[config.mk]
export PLATFORM = ihp-sg13g2
export DESIGN_NAME = i2c_ctrl_buffer
export DESIGN_NICKNAME = d
export VERILOG_FILES = /design/src/rtl/i2c_ctrl_buffer.sv
export SDC_FILE = /design/constraint.sdc
export NUM_CORES = 1
export LEC_CHECK = 0
export BUFFER_PORTS_ARGS = -buffer_cell sg13g2_buf_2
export CAP_MARGIN = 20
export CORE_MARGIN = 20
export CORE_UTILIZATION = 55
export CTS_BUF_LIST = sg13g2_buf_16
export CTS_CLUSTER_SIZE = 5
export DETAILED_ROUTE_END_ITERATION = 16
export GPL_TIMING_DRIVEN = 0
export PLACE_DENSITY = 0.77
export SLEW_MARGIN = 25
export SYNTH_ARGS = -nofsm -noshare
export SYNTH_HDL_FRONTEND = slang
export SYNTH_SLANG_ARGS = --single-unit
[constraint.sdc]
create_clock -name clk -period 1.4 [get_ports clk]
set_clock_uncertainty 0.2 [all_clocks]
set_input_delay 0.21 -clock clk [delete_from_list [all_inputs] [get_ports clk]]
set_output_delay 0.21 -clock clk [all_outputs]
set_load 0.02 [all_outputs]
[src/rtl/i2c_ctrl_buffer.sv]
// Host-side byte buffering for an I2C core: TX/RX FIFOs with handshake feeders,
// plus filtered bus monitoring for busy and stuck-SCL detection.
module i2c_ctrl_buffer #(
    parameter int unsigned DATA_W    = 8,
    parameter int unsigned TX_DEPTH  = 4,
    parameter int unsigned RX_DEPTH  = 4,
    parameter int unsigned FILT_LEN  = 3,
    parameter int unsigned STUCK_CYC = 1023
) (
    input  logic                       clk,
    input  logic                       rst_sync_n,
    input  logic                       flush,
    input  logic                       tx_wr_en,
    input  logic [DATA_W-1:0]          tx_data,
    output logic                       tx_full,
    output logic [$clog2(TX_DEPTH):0]  tx_level,
    input  logic                       rx_rd_en,
    output logic [DATA_W-1:0]          rx_data,
    output logic                       rx_empty,
    output logic [$clog2(RX_DEPTH):0]  rx_level,
    output logic                       err_ovf,
    output logic                       err_udf,
    input  logic                       core_wr_reg_empty,
    output logic                       core_wr_rdy,
    output logic [DATA_W-1:0]          core_byte_wr,
    input  logic                       core_rd_reg_full,
    input  logic [DATA_W-1:0]          core_byte_rd,
    output logic                       core_rd_clr,
    input  logic                       scl_i,
    input  logic                       sda_i,
    output logic                       bus_busy,
    output logic                       bus_stuck
);
    localparam int unsigned TX_AW = $clog2(TX_DEPTH);
    localparam int unsigned RX_AW = $clog2(RX_DEPTH);
    localparam int unsigned FC_W  = $clog2(FILT_LEN + 1);
    localparam int unsigned SC_W  = $clog2(STUCK_CYC + 1);

    typedef enum logic [1:0] {T_IDLE, T_PUSH, T_WAIT} t_state_e;
    typedef enum logic [1:0] {R_IDLE, R_CLR, R_WAIT} r_state_e;

    logic [DATA_W-1:0] tx_mem_q [TX_DEPTH];
    logic [DATA_W-1:0] rx_mem_q [RX_DEPTH];
    logic [TX_AW:0]    tx_wp_q, tx_rp_q;
    logic [RX_AW:0]    rx_wp_q, rx_rp_q;
    t_state_e          t_state_q;
    r_state_e          r_state_q;
    logic              wr_rdy_q, rd_clr_q, ovf_q, udf_q;
    logic [DATA_W-1:0] byte_wr_q;

    logic tx_full_c, tx_empty_c, rx_full_c, rx_empty_c;
    logic tx_push_c, tx_pop_c, rx_push_c, rx_pop_c;

    assign tx_full_c  = (tx_wp_q[TX_AW] != tx_rp_q[TX_AW]) && (tx_wp_q[TX_AW-1:0] == tx_rp_q[TX_AW-1:0]);
    assign tx_empty_c = (tx_wp_q == tx_rp_q);
    assign rx_full_c  = (rx_wp_q[RX_AW] != rx_rp_q[RX_AW]) && (rx_wp_q[RX_AW-1:0] == rx_rp_q[RX_AW-1:0]);
    assign rx_empty_c = (rx_wp_q == rx_rp_q);

    assign tx_push_c = tx_wr_en && !tx_full_c && !flush;
    assign tx_pop_c  = (t_state_q == T_IDLE) && !tx_empty_c && core_wr_reg_empty && !flush;
    assign rx_push_c = (r_state_q == R_CLR) && !rx_full_c && !flush;
    assign rx_pop_c  = rx_rd_en && !rx_empty_c && !flush;

    // FIFO storage and pointers; flush wins over any push or pop
    always_ff @(posedge clk or negedge rst_sync_n) begin
        if (!rst_sync_n) begin
            tx_mem_q <= '{default: '0};
            rx_mem_q <= '{default: '0};
            tx_wp_q  <= '0;
            tx_rp_q  <= '0;
            rx_wp_q  <= '0;
            rx_rp_q  <= '0;
        end else if (flush) begin
            tx_mem_q <= '{default: '0};
            rx_mem_q <= '{default: '0};
            tx_wp_q  <= '0;
            tx_rp_q  <= '0;
            rx_wp_q  <= '0;
            rx_rp_q  <= '0;
        end else begin
            if (tx_push_c) begin
                tx_mem_q[tx_wp_q[TX_AW-1:0]] <= tx_data;
                tx_wp_q <= tx_wp_q + (TX_AW+1)'(1);
            end
            if (tx_pop_c)  tx_rp_q <= tx_rp_q + (TX_AW+1)'(1);
            if (rx_push_c) begin
                rx_mem_q[rx_wp_q[RX_AW-1:0]] <= core_byte_rd;
                rx_wp_q <= rx_wp_q + (RX_AW+1)'(1);
            end
            if (rx_pop_c)  rx_rp_q <= rx_rp_q + (RX_AW+1)'(1);
        end
    end

    // Sticky error flags
    always_ff @(posedge clk or negedge rst_sync_n) begin
        if (!rst_sync_n) begin
            ovf_q <= 1'b0;
            udf_q <= 1'b0;
        end else if (flush) begin
            ovf_q <= 1'b0;
            udf_q <= 1'b0;
        end else begin
            if ((tx_wr_en && tx_full_c) || ((r_state_q == R_CLR) && rx_full_c)) ovf_q <= 1'b1;
            if (rx_rd_en && rx_empty_c) udf_q <= 1'b1;
        end
    end

    // TX feeder: byte is popped on entry to T_PUSH, strobe is issued on leaving it
    always_ff @(posedge clk or negedge rst_sync_n) begin
        if (!rst_sync_n) begin
            t_state_q <= T_IDLE;
            wr_rdy_q  <= 1'b0;
            byte_wr_q <= '0;
        end else if (flush) begin
            t_state_q <= T_IDLE;
            wr_rdy_q  <= 1'b0;
            byte_wr_q <= '0;
        end else begin
            wr_rdy_q <= 1'b0;
            case (t_state_q)
                T_IDLE: if (tx_pop_c) begin
                    byte_wr_q <= tx_mem_q[tx_rp_q[TX_AW-1:0]];
                    t_state_q <= T_PUSH;
                end
                T_PUSH: begin
                    wr_rdy_q  <= 1'b1;
                    t_state_q <= T_WAIT;
                end
                T_WAIT:  if (!core_wr_reg_empty) t_state_q <= T_IDLE;
                default: t_state_q <= T_IDLE;
            endcase
        end
    end

    // RX drain: stalls in R_IDLE while the FIFO is full so the core stretches SCL
    always_ff @(posedge clk or negedge rst_sync_n) begin
        if (!rst_sync_n) begin
            r_state_q <= R_IDLE;
            rd_clr_q  <= 1'b0;
        end else if (flush) begin
            r_state_q <= R_IDLE;
            rd_clr_q  <= 1'b0;
        end else begin
            rd_clr_q <= 1'b0;
            case (r_state_q)
                R_IDLE:  if (core_rd_reg_full && !rx_full_c) r_state_q <= R_CLR;
                R_CLR: begin
                    rd_clr_q  <= 1'b1;
                    r_state_q <= R_WAIT;
                end
                R_WAIT:  if (!core_rd_reg_full) r_state_q <= R_IDLE;
                default: r_state_q <= R_IDLE;
            endcase
        end
    end

    // Bus line conditioning: bit 0 is SCL, bit 1 is SDA
    logic [1:0] raw_c, filt_c, filt_prev_q;
    assign raw_c = {sda_i, scl_i};

    for (genvar g = 0; g < 2; g++) begin : g_line
        logic [1:0]      sync_q;
        logic            filt_q;
        logic [FC_W-1:0] cnt_q;

        always_ff @(posedge clk or negedge rst_sync_n) begin
            if (!rst_sync_n) begin
                sync_q <= 2'b11;
                filt_q <= 1'b1;
                cnt_q  <= '0;
            end else begin
                sync_q <= {sync_q[0], raw_c[g]};
                if (sync_q[1] == filt_q) begin
                    cnt_q <= '0;
                end else if (cnt_q == FC_W'(FILT_LEN - 1)) begin
                    filt_q <= sync_q[1];
                    cnt_q  <= '0;
                end else begin
                    cnt_q <= cnt_q + FC_W'(1);
                end
            end
        end
        assign filt_c[g] = filt_q;
    end

    logic            start_c, stop_c, scl_chg_c, busy_q, stuck_q;
    logic [SC_W-1:0] scnt_q;

    assign start_c   = filt_c[0] &&  filt_prev_q[1] && !filt_c[1];
    assign stop_c    = filt_c[0] && !filt_prev_q[1] &&  filt_c[1];
    assign scl_chg_c = filt_c[0] != filt_prev_q[0];

    // Busy tracking and stuck-SCL watchdog; START takes priority over STOP
    always_ff @(posedge clk or negedge rst_sync_n) begin
        if (!rst_sync_n) begin
            filt_prev_q <= 2'b11;
            busy_q      <= 1'b0;
            stuck_q     <= 1'b0;
            scnt_q      <= '0;
        end else begin
            filt_prev_q <= filt_c;
            if (start_c) begin
                busy_q  <= 1'b1;
                stuck_q <= 1'b0;
                scnt_q  <= '0;
            end else if (stop_c || !busy_q || scl_chg_c) begin
                busy_q <= busy_q && !stop_c;
                scnt_q <= '0;
            end else if (scnt_q == SC_W'(STUCK_CYC - 1)) begin
                busy_q  <= 1'b0;
                stuck_q <= 1'b1;
                scnt_q  <= '0;
            end else begin
                scnt_q <= scnt_q + SC_W'(1);
            end
        end
    end

    assign tx_full      = tx_full_c;
    assign tx_level     = tx_wp_q - tx_rp_q;
    assign rx_empty     = rx_empty_c;
    assign rx_level     = rx_wp_q - rx_rp_q;
    assign rx_data      = rx_mem_q[rx_rp_q[RX_AW-1:0]];
    assign err_ovf      = ovf_q;
    assign err_udf      = udf_q;
    assign core_wr_rdy  = wr_rdy_q;
    assign core_byte_wr = byte_wr_q;
    assign core_rd_clr  = rd_clr_q;
    assign bus_busy     = busy_q;
    assign bus_stuck    = stuck_q;
endmodule

==> results.md, run 1 <==
* Die Ht at 178 um
* GRT Util Overall at 10.9%
* Dpl ws at -0.407 ns
* Switch share at 20.7%
* Post-DP Area at 11300 um^2
* Metal3 routed WL at 10.4 mm
* TritonRoute pass-1 iters at 5
* Clock power share at 49.3%
* Grt total ovfl at 0
* Status: finished with violations
* Tap cells at 0
* Sequential element share of the synthesized area at 53.9%
* P_leak at 396 nW
* Crit path required time at 1.36 ns
* Cell chain of the critical path: xor2_1 > nand3_1 > buf_4 > inv_4 > or3_1 > buf_16 > mux2_1
* Relative slew margins at 89.6%
* Critical-path maximum fanout at 8
* Tmin final at 1.51 ns
* WHS at 0.00926 ns
* Highest-count cells in the layout ignoring fill and taps: dfrbpq_1 (106), buf_1 (91), nor2b_1 (80), buf_2 (66), mux2_1 (62)
* DR WL Metal4 at 3.07 mm
* CTS Root Buffer Type: buf_16
* Io pins at 55
* Leading cell type in the layout, fill and taps excluded: dfrbpq_1
* CTS buffer count at 49
* Number of cell rows at 35
* Maximum clock frequency at 0.660 GHz
* Tcrit/Tclk final at 108%
* Wire length per cell at 37.0 um
* Final instance area at 14700 um^2
* Clock Path Buffers at 3
* Synth Area per Inst at 20.2 um^2
* Htree depth at 5
* Failing checks: fanout limit, setup timing
* Largest net degree at the start of global routing at 17
* Initial core utilization at 57.7%
* Pwr/cell area at 942 nW/um^2
* R2R Setup Slk at -0.11 ns
* Initial antenna violation count at 0
* Pins over their fanout limit at 1
* Worst Hold Class: flip-flop to flip-flop
* Metal2 wire length at 14.0 mm
* Area grow syn2layout at 39.3%
* # diodes at 0
* Internal power at 11.0 mW
* Comb power frac at 14.6%
* Setup-failing EPs final at 59
* Setup CP Type: flip-flop to flip-flop
* Post-DRT Antenna Nets at 0
* Worst Path Arrival at 1.47 ns
* Via count at 5198
* RSZ-0062 raised after global routing: true
* Vias in the first global route at 5065
* Core Region at 18300 um^2
* Sw Pwr at 2.87 mW
* Avg Vias per Cell at 6.99
* Nature of the critical path endpoint: flip-flop
* CTS tree: built
* Final Hold Viols at 0
* Max-cap viol count at 0
* Setup_tns at -2.78 ns
* Iter 0 DRT Violations at 450
* CP max stage cell: dfrbpq_1
* Register share of total power at 36.2%
* Synth Instances at 523
* Final Net Count at 759
* RePlAce Congestion at 0.480
* DP HPWL at 14.6 mm
* Clk slew on worst S/H paths at 0.02 ns
* Final WS setup at -0.115 ns
* Mapped Nets at 548
* DIE AREA at 31900 um^2
* FF+latch count, synth at 116
* Max incr delay on CP at 0.26 ns
* Clk sinks at 116
* Die W at 178 um
* Pins Over Slew Limit at 0
* Share of layout cells above drive strength 1 at 22.6%
* Final wirelength at 27.5 mm
* Actual slew at the worst max-slew pin at 0.262 ns
* Synth Warn # at 1
* Port Buffers at 52
* Critical Path Start Type: flip-flop
* Overall power at 13.8 mW
* First-pass GRT wire length at 38.6 mm
* Peak supply drop at 16.1 mV
* Synthesized area at 10500 um^2
* Clock latency on the worst-skew pair at 0.28 ns
* Yosys cell types at 29
* DRC Markers at 0
logic make-up (layout without fill, tap and decap cells):
kind of cell	Yosys count	in the layout	synth area share, %
flip-flops	116	116	53.9
AO/OA/AOI/OAI	52	52	4.63
multiplexers	78	78	16.4
AND/OR/NAND/NOR	185	185	16.0
XOR/XNOR	26	26	3.58
buffers and inverters	66	287	5.45
what timing repair did:
| item | in CTS | in global routing |
|---|---|---|
| hold buffers | 15 | 0 |
| pin swaps | 16 | 28 |
| hold endpoints to repair | 16 | 0 |
| setup buffers | 32 | 28 |
| resized for setup | 60 | 38 |
| setup endpoints to repair | 91 | 102 |
power by group through the flow:
stage	logic [mW]	registers, mW	clock network [mW]
global placement	1.36	4.98	0
CTS	1.72	4.98	6.76
finish	2.02	5.00	6.82
detailed placement	1.47	4.99	0
global route	2.11	5.03	7.00
floorplan	1.02	4.98	0
critical path, delay by kind of cell, from the launching register on:
kind,cells,cell delay [ns]
XOR/XNOR,1,0.18
AND/OR/NAND/NOR,2,0.28
multiplexers,1,0.17
buffers and inverters,3,0.28
flip-flops,1,0.26
synthesized netlist by cell type, drive strengths merged:
cell | n | area, um^2
a21o | 2 | 25.4
a21oi | 20 | 181
a221oi | 1 | 14.5
a22oi | 2 | 21.7
buf | 42 | 445
dfrbpq | 116 | 5680
inv | 24 | 131
mux2 | 62 | 1120
mux4 | 16 | 610
nand2 | 14 | 102
nand2b | 4 | 36.3
nand3 | 27 | 245
nand3b | 3 | 38.1
nand4 | 8 | 87.1
nor2 | 24 | 174
nor2b | 82 | 744
nor3 | 13 | 132
nor4 | 3 | 43.5
o21ai | 27 | 245
or2 | 1 | 9.07
or3 | 5 | 63.5
or4 | 1 | 14.5
xnor2 | 17 | 247
xor2 | 9 | 131
layer usage:
layer	global-route usage [%]	share of wire, %	up-vias
Metal1	-	-	2322
Metal2	29.5	51	2458
Metal3	14.8	38	407
Metal4	1.25	11	11
Metal5	0	0.22	-
flip-flops by register name, summed over array words and instances (netlist names):
signal	flops
err_ovf	1
tx_rp_q	3
g_line.sync_q	4
g_line.filt_q	2
tx_mem_q	32
g_line.cnt_q	4
r_state_q	2
rx_wp_q	3
bus_busy	1
filt_prev_q	2
core_rd_clr	1
rx_mem_q	32
t_state_q	2
scnt_q	10
core_byte_wr	8
core_wr_rdy	1
tx_wp_q	3
err_udf	1
bus_stuck	1
rx_rp_q	3
worst paths after layout:
check,start,to,cells past startpoint
max,tx_wp_q[2],tx_mem_q[23],7
min,g_line[0].filt_q,filt_prev_q[0],0
max reg2reg,tx_wp_q[2],tx_mem_q[23],7
min reg2reg,g_line[0].filt_q,filt_prev_q[0],0
max in group asynchronous,rst_sync_n,rx_mem_q[10],4
min in group asynchronous,rst_sync_n,scnt_q[4],2
cell type report:
class                   count  area (um^2)
multi-input cells         341         4330
repair buffers            169         1820
plain buffers              33          412
clock buffers              49         2220
inverters                  24          143
clock inverters            12         65.3
fillers                   557         3600
flip-flops and latches    116         5700
stage by stage:
step	util, %	std cells
final	80.3	744
after global routing	80.3	744
after global placement	60.2	575
after detailed placement	62.0	620
after CTS	79.0	724
after floorplan	-	523
Note: power is estimated with default switching activity, not from simulation.
==> run 2: changes to the inputs <==
--- a/config.mk
+++ b/config.mk
@@ -7,2 +7,3 @@
 export LEC_CHECK = 0
+export ABC_CLOCK_PERIOD_IN_PS = 1400
 export BUFFER_PORTS_ARGS = -buffer_cell sg13g2_buf_2
==> constraint.sdc (replaced) <==
create_clock -name clk -period 1.4 [get_ports clk]
set_clock_uncertainty 0.2 [all_clocks]
set_input_delay 0.28 -clock clk [delete_from_list [all_inputs] [get_ports clk]]
set_output_delay 0.28 -clock clk [all_outputs]
set_load 0.02 [all_outputs]
==> run 2 against run 1 <==
  * The flow still finishes with violations (fanout limit, setup timing)
  * Sequential cell count unchanged
  * Critical path depth decreased by 1
  * Power increased by 1.4%
  * Worst setup slack lost 0.060 ns
  * Sequential share of layout area decreased by 0.49 points
  * Clock power increased by 0.7%
  * Non-clock buffer count up 5
  * Register-to-register slack worse by 0.05 ns
  * Sequential power barely moved
  * Cell count grew 0.67%
  * Largest power group unchanged
  * Highest routed layer unchanged
==> results.md, run 2 (synthesis gave the netlist of run 1 again) <==
* Initial core utilization at 57.7%
* RSZ-0062 raised after global routing: true
* Nature of the critical path endpoint: primary output
* Highest-count cells in the layout ignoring fill and taps: dfrbpq_1 (107), buf_1 (87), nor2b_1 (80), buf_2 (68), mux2_1 (62)
* Overall power at 14.0 mW
* Io pins at 55
* CTS buffer count at 49
* Leading cell type in the layout, fill and taps excluded: dfrbpq_1
* Tcrit/Tclk final at 112%
* P_leak at 393 nW
* Die W at 178 um
* Clk slew on worst S/H paths at 0.02 ns
* Relative slew margins at 89.1%
* Metal2 wire length at 15.1 mm
* Initial antenna violation count at 0
* Iter 0 DRT Violations at 517
* Die Ht at 178 um
* Status: finished with violations
* Post-DRT Antenna Nets at 0
* Crit path required time at 0.92 ns
* Clock latency on the worst-skew pair at 0.29 ns
* Max-cap viol count at 0
* CTS tree: built
* Share of layout cells above drive strength 1 at 23.8%
* Tap cells at 0
* Pwr/cell area at 943 nW/um^2
* Vias in the first global route at 5122
* Worst Path Arrival at 1.09 ns
* Setup-failing EPs final at 91
* Peak supply drop at 12.4 mV
* # diodes at 0
* Post-route insts no fill at 749
* Critical Path Start Type: flip-flop
* DRC Markers at 0
* Setup CP Type: flip-flop to primary output
* Number of cell rows at 35
* DR WL Metal4 at 2.97 mm
* Area grow syn2layout at 41.0%
* Pins over their fanout limit at 1
* Clock Path Buffers at 3
* First-pass GRT wire length at 39.0 mm
* Htree depth at 5
* Maximum clock frequency at 0.635 GHz
* TritonRoute pass-1 iters at 5
* Worst Hold Class: flip-flop to flip-flop
* Critical-path maximum fanout at 4
* Avg Vias per Cell at 7.25
* Grt total ovfl at 0
* Via count at 5428
* Port Buffers at 52
* Final WS setup at -0.175 ns
* Core Region at 18300 um^2
* RePlAce Congestion at 0.480
* DP HPWL at 14.6 mm
* CTS Root Buffer Type: buf_16
* Wire length per cell at 39.0 um
* Dpl cells at 620
* Tmin final at 1.57 ns
* Clk sinks at 116
* Failing checks: fanout limit, setup timing
* Actual slew at the worst max-slew pin at 0.274 ns
* GRT Util Overall at 11.0%
* Largest registers: rx_mem_q: 32 flops, tx_mem_q: 32 flops, scnt_q: 10 flops
* Final Hold Viols at 0
* Final wirelength at 29.2 mm
* Final Net Count at 764
* Pins Over Slew Limit at 0
* DIE AREA at 31900 um^2
* Metal3 routed WL at 11.1 mm
* Largest net degree at the start of global routing at 17
run 2: cell count changes in the layout (fill, tap and decap cells not counted):
cell,delta
nor3_2,-1
dfrbpq_1,+1
dlygate4sd3_1,-2
dfrbpq_2,-1
nand2_2,+1
buf_1,-4
buf_16,+1
nor3_1,+1
nand2_1,-1
buf_8,+8
buf_2,+2
run 2: cell type report:
cell class | count | area, um^2
buffer | 34 | 443
clock buffer | 49 | 2220
clock inverter | 12 | 65.3
fill | 527 | 3410
inverter | 24 | 143
multi-input combinational | 341 | 4330
sequential | 116 | 5700
timing repair buffer | 173 | 1980
run 2: power by group:
part           total [mW]  internal (mW)  switching, mW
clock network        6.87           5.09           1.78
logic                2.15           1.13           1.03
registers            5.00           4.85          0.149
total                14.0           11.1           2.96
run 2: stage by stage:
stage	setup slack [ns]	setup TNS, ns	area (um^2)	util, %	hold slack, ns
floorplan	0.000541	0	10500	-	-0.0164
global placement	-0.713	-82.63	11000	60.2	-0.0145
detailed placement	-0.407	-20.85	11300	62.0	-0.0126
CTS	-0.199	-4.75	14500	79.1	0.00114
global route	-0.250	-13.56	14900	81.3	0.0178
finish	-0.175	-8.86	14900	81.3	0.0102
run 2: critical path: stages (launching register included):
cell and delay [ns]:
dfrbpq_2 0.22, buf_1 0.09, xnor2_1 0.14, nand3_1 0.12, buf_4 0.12, inv_4 0.04, buf_8 0.07
run 2: worst paths after layout:
path	startpoint	to	slack, ns	cells past startpoint
min in group asynchronous	rst_sync_n	scnt_q[4]	0.23	2
min reg2reg	g_line[0].filt_q	filt_prev_q[0]	0.01	0
max in group asynchronous	rst_sync_n	rx_mem_q[10]	0.20	4
max reg2reg	tx_rp_q[1]	tx_mem_q[12]	-0.16	9
max	tx_rp_q[1]	tx_full	-0.17	6
min	g_line[0].filt_q	filt_prev_q[0]	0.01	0
run 2: timing repair:
action	CTS	global route
endpoints found under the setup margin	94	105
setup buffers	33	32
pin swaps	16	42
gates resized for setup	68	43
hold buffers	13	0
hold endpoints to repair	13	0
run 2: routing by layer:
metal | GRT usage, % | up-vias | part of all wire (%)
Metal1 | - | 2354 | -
Metal2 | 29.7 | 2660 | 52
Metal3 | 15.1 | 404 | 38
Metal4 | 0.931 | 10 | 10
Metal5 | 0.0448 | - | 0.16
==> run 3: changes to the inputs <==
ABC_AREA = 1   (was unset)
==> run 3 against run 2 <==
  * Clock-buffer cell count unchanged
  * Critical path depth up 1
  * Cell area grew 0.67%
  * Power shrank 6.1%
  * Synthesized area down 2.5%
  * Hold slack better by 0.053 ns
  * Worst setup slack worse by 0.066 ns
  * Via count is 13% higher
  * Routed wire length up 4.3%
  * Critical endpoint is now rx_data[6]
  * Die area down 2.0%
  * Non-clock buffer count decreased by 17
  * The flow still finishes with violations (fanout limit, setup timing)
  * Cell count up 19%
==> results.md, run 3 <==
* Pins over their fanout limit at 1
* Tcrit/Tclk final at 117%
* Status: finished with violations
* Comb power frac at 10.6%
* Setup-failing EPs final at 105
* Clock latency on the worst-skew pair at 0.29 ns
* Metal2 wire length at 14.7 mm
* Nature of the critical path endpoint: primary output
* Clk slew on worst S/H paths at 0.02 ns
* Maximum clock frequency at 0.610 GHz
* Critical-path maximum fanout at 4
* Buffers and inverters on the worst path at 4
* Share of layout cells above drive strength 1 at 30.3%
* Final wirelength at 30.4 mm
* Min-Delay Endpoint: g_line[1].cnt_q[0]
* TritonRoute pass-1 iters at 5
* # fillers at 539
* Core Region at 18000 um^2
* Worst Hold Class: flip-flop to flip-flop
* Crit path required time at 0.92 ns
* Setup CP Type: flip-flop to primary output
* Yosys cell types at 25
* CP max stage cell: dfrbpq_2
* Overall power at 13.2 mW
* Peak supply drop at 20.1 mV
* Prevailing post-synth register cell: dfrbpq_1
* Switch share at 20.4%
* Final Net Count at 903
* Largest area contributor in the netlist: dfrbpq_1
* CTS Root Buffer Type: buf_16
* Iter 0 DRT Violations at 533
* FF-to-FF path depth at 10
* R2R Setup Slk at -0.24 ns
* Clock Path Buffers at 3
* Io pins at 55
* Internal power at 10.5 mW
* Vias in the first global route at 5452
* Port Buffers at 53
* Worst Hold Launch: g_line[1].cnt_q[0]
* Largest registers: rx_mem_q: 32 flops, tx_mem_q: 32 flops, scnt_q: 10 flops
* Area occupied by multi-input gates at 4270 um^2
* Die Ht at 177 um
* Max incr delay on CP at 0.20 ns
* Wire length per cell at 34.3 um
* FF+latch count, synth at 116
* Leading cell type in the layout, fill and taps excluded: nand2_1
* Tmin final at 1.64 ns
* Sequential element share of the synthesized area at 55.3%
* Metal3 routed WL at 11.9 mm
* CTS tree: built
* Worst Path Arrival at 1.16 ns
* Cell chain of the critical path: buf_8 > buf_16 > nor2_2 > buf_2 > a22oi_1 > o21ai_1 > buf_2
* RePlAce Congestion at 0.495
* P_leak at 373 nW
* CP delay by family, top: buffers and inverters
* Via count at 6148
* Highest-count cells in the layout ignoring fill and taps: nand2_1 (114), dfrbpq_1 (108), nand3_1 (80), buf_1 (75), buf_2 (71)
* Synth Warn # at 1
* Hold Crit Depth at 1
* Tap cells at 0
* Failing checks: fanout limit, setup timing
* First-pass GRT wire length at 39.3 mm
* Largest net degree at the start of global routing at 17
* Final WS setup at -0.240 ns
* Post-DRT Antenna Nets at 0
* Synth Instances at 666
* Crit path top cell by count: buf_2
* Relative slew margins at 83.0%
* Synth top cells by count: nand2_1 (174), dfrbpq_1 (116), nand3_1 (80)
* Max-cap viol count at 0
* R2R Path Start: tx_rp_q[1]
* Synth Area per Inst at 15.4 um^2
* Initial core utilization at 57.0%
* DP HPWL at 15.8 mm
* RSZ-0062 raised after global routing: true
* Dpl cells at 765
* Register share of total power at 37.6%
* DR WL Metal4 at 3.73 mm
* Grt total ovfl at 0
* GRT Util Overall at 11.2%
* Die W at 177 um
* # diodes at 0
* Htree depth at 5
* Pwr/cell area at 880 nW/um^2
* Sw Pwr at 2.69 mW
* Dominant cells by area after synthesis: dfrbpq_1 (55%), nand2_1 (12%), nand3_1 (7.1%), nor2_1 (4.2%), o21ai_1 (3.5%)
* Worst r2r dst: tx_mem_q[4]
* Clk sinks at 116
* CTS buffer count at 49
* Flip-flop and latch area at 5700 um^2
* WHS at 0.0633 ns
* DIE AREA at 31200 um^2
* Critical Path Start Type: flip-flop
* Avg Vias per Cell at 6.92
* Synthesized area at 10300 um^2
* Post-route insts no fill at 888
* DRC Markers at 0
* Number of cell rows at 35
* Initial antenna violation count at 0
* Area grow syn2layout at 45.7%
* Yosys top cell area share at 55.3%
* Actual slew at the worst max-slew pin at 0.427 ns
* Pins Over Slew Limit at 0
* Mapped Nets at 691
* Final Hold Viols at 0
* Clock power share at 51.8%
* Most frequent cell after synthesis: nand2_1
==> run 3: changes by cell type after synthesis, moves of 7 or more <==
cell     change
nor3_1       +7
nand2_2      +9
mux2_1      -61
nand4_1      -7
mux4_1      -16
nor2_1      +36
nor2b_1     -63
a22oi_1     +11
inv_1       +24
buf_1        -8
o21ai_1     +13
nand3_1     +53
nand2_1    +160
==> run 3: logic make-up (layout without fill, tap and decap cells) <==
logic type                count (synthesis)  count (layout)  share of synthesized area, %
AOI/OAI and AO/OA                        75              75                          6.84
xor gates and xnor gates                 15              15                          2.12
buffers and inverters                    83             305                          6.25
DFF                                     116             116                          55.3
muxes                                     1               1                         0.176
and+or+nand+nor                         376             376                          29.3
==> run 3: routing by layer <==
metal	track usage [%]	part of all wire [%]	vias to the layer above
Metal1	-	-	2690
Metal2	29.8	48	2927
Metal3	15.9	39	516
Metal4	0.762	12	15
Metal5	0	0.24	-
==> run 3: worst max-delay path by stage <==
stage,slack [ns],endpoint,depth (start not counted),startpoint
2_1_floorplan,0.1,rx_data[0],5,rx_rp_q[0]
3_3_place_gp,-0.73,scnt_q[3],1,rst_sync_n
3_5_place_dp,-0.41,rx_data[6],7,rx_rp_q[0]
4_1_cts,-0.20,rx_data[6],7,rx_rp_q[0]
5_1_grt,-0.31,rx_data[6],7,rx_rp_q[0]
6_report,-0.24,rx_data[6],7,rx_rp_q[0]
==> run 3: worst reg2reg max path, stage delays in order, from the launching register on <==
cell      delay, ns
dfrbpq_2       0.20
xnor2_1        0.20
nand3_1        0.10
buf_4          0.14
buf_1          0.09
nand3b_1       0.20
buf_8          0.15
buf_16         0.09
inv_16         0.04
nand2_2        0.05
nand2_1        0.07
==> run 3: what timing repair did <==
item | in CTS | in global routing
hold buffers | 6 | 2
hold endpoints to repair | 7 | 2
pin swaps | 19 | 31
setup buffers | 39 | 27
setup endpoints to repair | 94 | 104
resized for setup | 90 | 111
==> run 3: cell type report <==
cell class / count / share of cell area [%]
Buffer: 22 / 2.04
Sequential cell: 116 / 38.0
Multi-Input combinational cell: 467 / 28.5
Timing Repair Buffer: 168 / 13.3
Clock buffer: 49 / 14.8
Inverter: 54 / 2.85
Clock inverter: 12 / 0.436
==> run 3: stage by stage <==
| step | TNS [ns] | setup slack [ns] | cell area [um^2] | util, % |
|---|---|---|---|---|
| detailed placement | -24.40 | -0.413 | 11100 | 61.5 |
| global placement | -86.48 | -0.730 | 10800 | 59.7 |
| floorplan | 0 | 0.0972 | 10300 | - |
| global route | -17.79 | -0.314 | 15000 | 83.0 |
| finish | -11.90 | -0.240 | 15000 | 83.0 |
| CTS | -2.39 | -0.196 | 14200 | 78.8 |
==> run 3: power groups by stage <==
stage               clock (mW)  sequential (mW)  combinational [mW]
global route              6.99             4.97                1.48
detailed placement           0             4.93                1.01
CTS                       6.73             4.93                1.18
global placement             0             4.93               0.941
finish                    6.82             4.96                1.40
floorplan                    0             4.93               0.607
